<file path="config.mk">
export PLATFORM = ihp-sg13g2
export DESIGN_NAME = block_unpacker
export DESIGN_NICKNAME = d
export VERILOG_FILES = /design/src/rtl/unpack_pkg.sv /design/src/rtl/word_counter.sv /design/src/rtl/block_unpacker.sv
export SDC_FILE = /design/constraint.sdc
export NUM_CORES = 1
export LEC_CHECK = 0
export BUFFER_PORTS_ARGS = -buffer_cell sg13g2_buf_1
export CORE_MARGIN = 18
export CORE_UTILIZATION = 59
export DETAILED_ROUTE_END_ITERATION = 10
export PLACE_DENSITY = 0.88
export REMOVE_ABC_BUFFERS = 1
export SYNTH_ARGS = -nofsm -noshare
export SYNTH_HDL_FRONTEND = slang
export SYNTH_SLANG_ARGS = --single-unit
</file>
<file path="constraint.sdc">
create_clock -name Clock -period 5.7 [get_ports Clock]
set_input_delay 0.285 -clock Clock [delete_from_list [all_inputs] [get_ports Clock]]
set_output_delay 0.285 -clock Clock [all_outputs]
set_load 0.02 [all_outputs]
</file>
<file path="src/rtl/unpack_pkg.sv">
// Shared definitions for the block packer/unpacker pair.
package unpack_pkg;

    localparam int unsigned ADDR_W    = 3;
    localparam int unsigned DEF_WIDTH = 32;
    localparam int unsigned DEF_WORDS = 4;

    // Unpacker states
    localparam logic [0:0] IDLE = 1'b0;
    localparam logic [0:0] SEND = 1'b1;

endpackage

</file>
<file path="src/rtl/word_counter.sv">
// Word index counter that wraps to zero after the last word of a block.
module word_counter
    import unpack_pkg::*;
#(
    parameter int unsigned WORDS = DEF_WORDS
) (
    input  logic              clk,
    input  logic              rst,
    input  logic              clr,
    input  logic              inc,
    output logic [ADDR_W-1:0] idx_next_c,
    output logic              last_c
);

    logic [ADDR_W-1:0] idx_q;
    logic [ADDR_W-1:0] idx_d;

    assign last_c     = (idx_q == ADDR_W'(WORDS - 1));
    assign idx_next_c = idx_d;

    // Next index: clear on block start, advance or wrap on each transfer
    always_comb begin
        idx_d = idx_q;
        if (clr) begin
            idx_d = '0;
        end else if (inc) begin
            idx_d = last_c ? '0 : idx_q + ADDR_W'(1);
        end
    end

    // Index register
    always_ff @(posedge clk or posedge rst) begin
        if (rst) begin
            idx_q <= '0;
        end else begin
            idx_q <= idx_d;
        end
    end

endmodule

</file>
<file path="src/rtl/block_unpacker.sv">
// Streams a captured WORDS x WIDTH block out one word at a time, word 0 first.
module block_unpacker
    import unpack_pkg::*;
#(
    parameter int unsigned WIDTH = DEF_WIDTH,
    parameter int unsigned WORDS = DEF_WORDS
) (
    input  logic                   Clock,
    input  logic                   Res,
    input  logic                   Load,
    input  logic [WORDS*WIDTH-1:0] In_block,
    output logic                   In_ready,
    output logic                   Out_valid,
    input  logic                   Out_ready,
    output logic [WIDTH-1:0]       Out_data,
    output logic [ADDR_W-1:0]      Addr_out,
    output logic                   Done
);

    logic [0:0]             state_q, state_d;
    logic [WORDS*WIDTH-1:0] buf_q, buf_d;
    logic                   done_q, done_d;
    logic                   in_ready_q, in_ready_d;
    logic                   out_valid_q, out_valid_d;
    logic [WIDTH-1:0]       out_data_q, out_data_d;
    logic [ADDR_W-1:0]      addr_q, addr_d;

    logic                   cnt_clr;
    logic                   cnt_inc;
    logic [ADDR_W-1:0]      idx_next;
    logic                   idx_last;

    // Word k lives in the k-th slice counted from the MSB end
    function automatic logic [WIDTH-1:0] word_sel(input logic [WORDS*WIDTH-1:0] blk,
                                                  input logic [ADDR_W-1:0]      k);
        word_sel = '0;
        for (int unsigned i = 0; i < WORDS; i++) begin
            if (k == ADDR_W'(i)) begin
                word_sel = blk[(WORDS-1-i)*WIDTH +: WIDTH];
            end
        end
    endfunction

    word_counter #(
        .WORDS (WORDS)
    ) u_word_counter (
        .clk        (Clock),
        .rst        (Res),
        .clr        (cnt_clr),
        .inc        (cnt_inc),
        .idx_next_c (idx_next),
        .last_c     (idx_last)
    );

    // Control: block capture, transfer stepping and end-of-block detection
    always_comb begin
        state_d = state_q;
        buf_d   = buf_q;
        done_d  = 1'b0;
        cnt_clr = 1'b0;
        cnt_inc = 1'b0;
        if (state_q == IDLE) begin
            if (Load) begin
                buf_d   = In_block;
                cnt_clr = 1'b1;
                state_d = SEND;
            end
        end else begin
            if (Out_ready) begin
                cnt_inc = 1'b1;
                if (idx_last) begin
                    state_d = IDLE;
                    done_d  = 1'b1;
                end
            end
        end
    end

    // Output next values, derived from the next state so outputs come straight from flops
    always_comb begin
        in_ready_d  = (state_d == IDLE);
        out_valid_d = (state_d == SEND);
        out_data_d  = '0;
        addr_d      = '0;
        if (state_d == SEND) begin
            out_data_d = word_sel(buf_d, idx_next);
            addr_d     = idx_next;
        end
    end

    // State, buffer and output registers
    always_ff @(posedge Clock or posedge Res) begin
        if (Res) begin
            state_q     <= IDLE;
            buf_q       <= '0;
            done_q      <= 1'b0;
            in_ready_q  <= 1'b1;
            out_valid_q <= 1'b0;
            out_data_q  <= '0;
            addr_q      <= '0;
        end else begin
            state_q     <= state_d;
            buf_q       <= buf_d;
            done_q      <= done_d;
            in_ready_q  <= in_ready_d;
            out_valid_q <= out_valid_d;
            out_data_q  <= out_data_d;
            addr_q      <= addr_d;
        end
    end

    assign In_ready  = in_ready_q;
    assign Out_valid = out_valid_q;
    assign Out_data  = out_data_q;
    assign Addr_out  = addr_q;
    assign Done      = done_q;

endmodule

</file>
# After elaboration in Yosys (flattened, before gate mapping)
# Cells that the tools add are included.
totals:
  reg_bits: 169
  inputBits: 132
  output_inout_bits: 38
  elab_cells: 35
classes:
  add_sub_neg: 1
  eq_ne: 4
  muxes: 21
  n_bitwise: 1
  reduce_logical: 1
op_table:
  columns: ["operator", "count"]
  rows:
  - ["2-to-1 mux 128 bit", 2]
  - ["2-to-1 mux 32 bit", 5]
  - ["2-to-1 mux 3 bit", 4]
  - ["2-to-1 mux 1 bit", 10]
  - ["== test 3 x 2 -> 1 bit, second input constant", 3]
  - ["adder 3 x 1 -> 3 bit, second input constant", 1]
  - ["== test 3 x 1 -> 1 bit, second input constant", 1]
  - ["zero test 3 bit", 1]
  - ["inverter 1 bit", 1]

# Longest topological paths before layout
depth:
  depth_word: 10
  ltp_mapped: 8
  mapped_depth_nobuf: 5

# By module
# Synthesis repeated with hierarchy kept, for this count alone.
unflattened:
  cells_unflattened: 455
  area_unflattened_um2: 12758.3
modules_own_cells:
  columns: ["mod", "instances", "cells_each", "area_each_um2", "seq_area_each_um2"]
  rows:
  - ["block_unpacker", 1, 440, 12497.0, 8132.1]
  - ["word_counter", 1, 15, 261.3, 147.0]

# Worst setup path before layout
# Ideal clock, no wire load.
synth_timing:
  path_kind: "register to register"
  from: "register, netlist name Out_valid"
  to: "register out_data_q[0], in the netlist Out_data[0]"
  setup_time_ns: 0.121
  t_arrival_ns: 1.006
  required_time_ns: 5.579
  path_slack_ns: 4.573
  stages_incl_launch_ff: 7
  n_path_buf: 2
  synth_period_minus_slack_ns: 1.127
  path_cell_list: "dfrbpq_1 buf_16 nand4_1 a21oi_2 buf_8 a22oi_1 a21oi_2"
synth_rtl:
  columns: ["element", "line", "rtl"]
  rows:
  - ["end signal: assignment", "block_unpacker.sv:107", "out_data_q <= out_data_d;"]
  - ["end: declaration", "block_unpacker.sv:25", "logic [WIDTH-1:0] out_data_q, out_data_d;"]

==> run_results.csv <==
group,metric,value,unit
clock_network,path_clk_slew,0.03,ns
critical_path,crit_type,"reg -> reg",
sta,fmax,570,MHz
logic_synthesis,synth_top_area_frac,0.620,
critical_path,cp_max_fo,8,
sta,worst_pin_slew,0.302,ns
routing,wl_per_cell,33.4,µm
final_layout,multi_input_area,4280,µm²
routing,drtIter0Drc,331,
grt,grt_pass1_vias,5508,
grt,grt.total_usage,0.103,
power_and_ir_drop,p_comb_frac,0.249,
critical_path,endpoint_kind,"register",
place,dp_hpwl,19.4,mm
routing,vias_per_cell,6.37,
die,io_pins,170,
outcome,status,"finished, violations left",
clock_network,cts_max_level,5,
sta,fanout_violations,1,
grt,grt_pass1_wl,40.1,mm
routing,ant_nets,0,
sta,skew,0.00780,ns
logic_synthesis,syn_area,13400,µm²
critical_path,startpoint_type,"register",
clock_network,cts_tree,"built",
grt,grt_max_degree,17,
sta,tns,0,ns
sta,worst_slack,3.95,ns
die,well_tap_count,0,
clock_network,cts_made_buffers,49,
final_layout,num-nets-final,913,
die,dieArea,34800,µm²
power_and_ir_drop,ir_drop,4.54,mV
final_layout,drive_above_1_share,0.131,
place,dp_worst_setup_slack,3.73,ns
power_and_ir_drop,power_density,315,nW/µm²
logic_synthesis,synth_seq_cells,169,
final_layout,utilization,0.720,
grt,antenna_found_initial,0,
power_and_ir_drop,leakage,519,nW
routing,drc,0,
logic_synthesis,synth_ff_type,"dfrbpq_1",
routing,vias,5018,
place,io_buffers,169,
clock_network,post_cts_resized,0,
final_layout,syn_to_final_growth,19.0,%
logic_synthesis,yosys_warnings,1,
sta,hold_viol,0,
clock_network,post_cts.repair.setup_buffers,0,
logic_synthesis,yosysUniqueCellTypes,26,
flow_run,maxCapViolations,0,
die,fp.coreArea,22100,µm²
power_and_ir_drop,p_int,3.85,mW
clock_network,clock-sinks,169,
critical_path,arrival,1.99,ns
power_and_ir_drop,p_sw_frac,0.232,
die,fp-row-count,39,
worst_hold_path,hp-class,"in -> reg",
clock_network,max-clock-path-buffers,3,
final_layout,design_area,15900,µm²
sta,min_period,1.75,ns
sta,hold_slack,0.119,ns
power_and_ir_drop,power_frac_clock,0.245,
power_and_ir_drop,power,5.01,mW
clock_network,postCtsHoldBufs,0,
power_and_ir_drop,seq_power_share,0.506,
power_and_ir_drop,netSwitchingPower,1.16,mW
logic_synthesis,synth_top_cell_by_area,"dfrbpq_1",
clock_network,clk_latency,0.37,ns
die,initial_utilization,0.605,
sta,setup_viol,0,
logic_synthesis,synth.area.top_cells,"dfrbpq_1 62%, mux2_1 14%, buf_8 3.9%, mux2_2 3.4%, a21oi_2 2.8%",
logic_synthesis,syn_avg_cell_area,25.3,µm²
die,die_h,186,µm
final_layout,regArea,8280,µm²
sta,slew_headroom,0.880,
logic_synthesis,synthTopCellsByCount,"169 x dfrbpq_1, 105 x mux2_1, 34 x nand2b_1, 34 x nand3_1",
final_layout,stdcell_count,788,
final_layout,fillerInstances,891,
routing,dr.pass1.iters,4,
sta,final_max_slew_viol_count,0,
logic_synthesis,netlist_instances,528,
clock_network,cts_root_buffer,"buf_8",
logic_synthesis,ys_seq_area_frac,0.620,
outcome,violations,"fanout limit",
die,dieWidth,186,µm
sta,rsz0062_at_grt,"no",
final_layout,antenna_cells,0,
place,placed_area,14300,µm²
logic_synthesis,yosysMostFrequentCell,"dfrbpq_1",
routing,wirelength,26.3,mm
place,routabilityCongestion,0.532,
place,dpl.cell_count,730,
sta,finalCritPeriodShare,0.308,
grt,grt.overflow.total,0,
critical_path,cp.required,5.94,ns
## logic make-up (layout without fill, tap and decap cells)
kind of cell | after synthesis | in the layout | synth area share
and+or+nand+nor | 117 | 117 | 0.0805
DFF | 169 | 169 | 0.620
xor gates and xnor gates | 1 | 1 | 0.00109
muxes | 128 | 128 | 0.177
buffers and inverters | 44 | 304 | 0.0594
AOI/OAI and AO/OA | 69 | 69 | 0.0619
## critical path: stages (launching register included)
cell	delay [ns]
dfrbpq_1	0.22
buf_1	0.17
nor2_2	0.14
a22oi_1	0.15
nor2_2	0.23
buf_1	0.23
buf_1	0.25
nand3_1	0.15
a21oi_1	0.09
## cells in the final DEF, fill, tap and decap left out
master	count
a22oi_1	33
or2_1	33
nand3_1	34
a21oi_1	9
xor2_1	1
inv_4	1
dfrbpq_1	169
buf_1	241
nor2b_2	1
o21ai_1	1
buf_16	16
nand4_1	2
nand2b_1	34
buf_8	33
and2_1	1
a21oi_2	26
nor2_2	3
nor2b_1	2
mux2_2	23
mux2_1	105
nor3_1	1
nand2_1	4
inv_1	13
and3_1	2
## final timing paths
path	from	depth (start not counted)	slack, ns	endpoint
max	Out_valid$_DFF_PP0_	8	3.95	Out_data[27]$_DFF_PP0_
min	In_block[82]	2	0.12	buf_q[82]$_DFF_PP0_
max reg2reg	Out_valid$_DFF_PP0_	8	3.95	Out_data[27]$_DFF_PP0_
min reg2reg	buf_q[92]$_DFF_PP0_	1	0.32	buf_q[92]$_DFF_PP0_
max in group asynchronous	Res	7	4.17	buf_q[75]$_DFF_PP0_
min in group asynchronous	Res	2	0.25	buf_q[47]$_DFF_PP0_
## layer usage
metal   part of all wire  track usage  wire, µm
Metal2              0.55        0.269     14500
Metal3              0.42        0.152     11100
Metal4             0.031      0.00375       816
Metal5           0.00030            0         8
## state kept, by name, indices dropped and copies added, names as in the netlist
| signal | count |
|---|---|
| Done | 1 |
| In_ready | 1 |
| Out_valid | 1 |
| buf_q | 128 |
| Addr_out | 3 |
| Out_data | 32 |
| u_word_counter.idx_q | 3 |
## cell type report
class,count,share of cell area
repair buffers,241,0.110
multi-input cells,315,0.269
clock buffers,49,0.0946
flip-flops and latches,169,0.521
clock inverters,9,0.00308
inverters,5,0.00205
## power groups by stage
stage	clock (mW)	sequential [mW]	combinational [mW]
3_5_place_dp	0	2.54	1.22
4_1_cts	1.23	2.53	1.25
5_1_grt	1.28	2.56	1.36
3_3_place_gp	0	2.53	1.17
2_1_floorplan	0	2.58	0.894
6_report	1.23	2.53	1.25
Power figures use the tool's default switching activity.
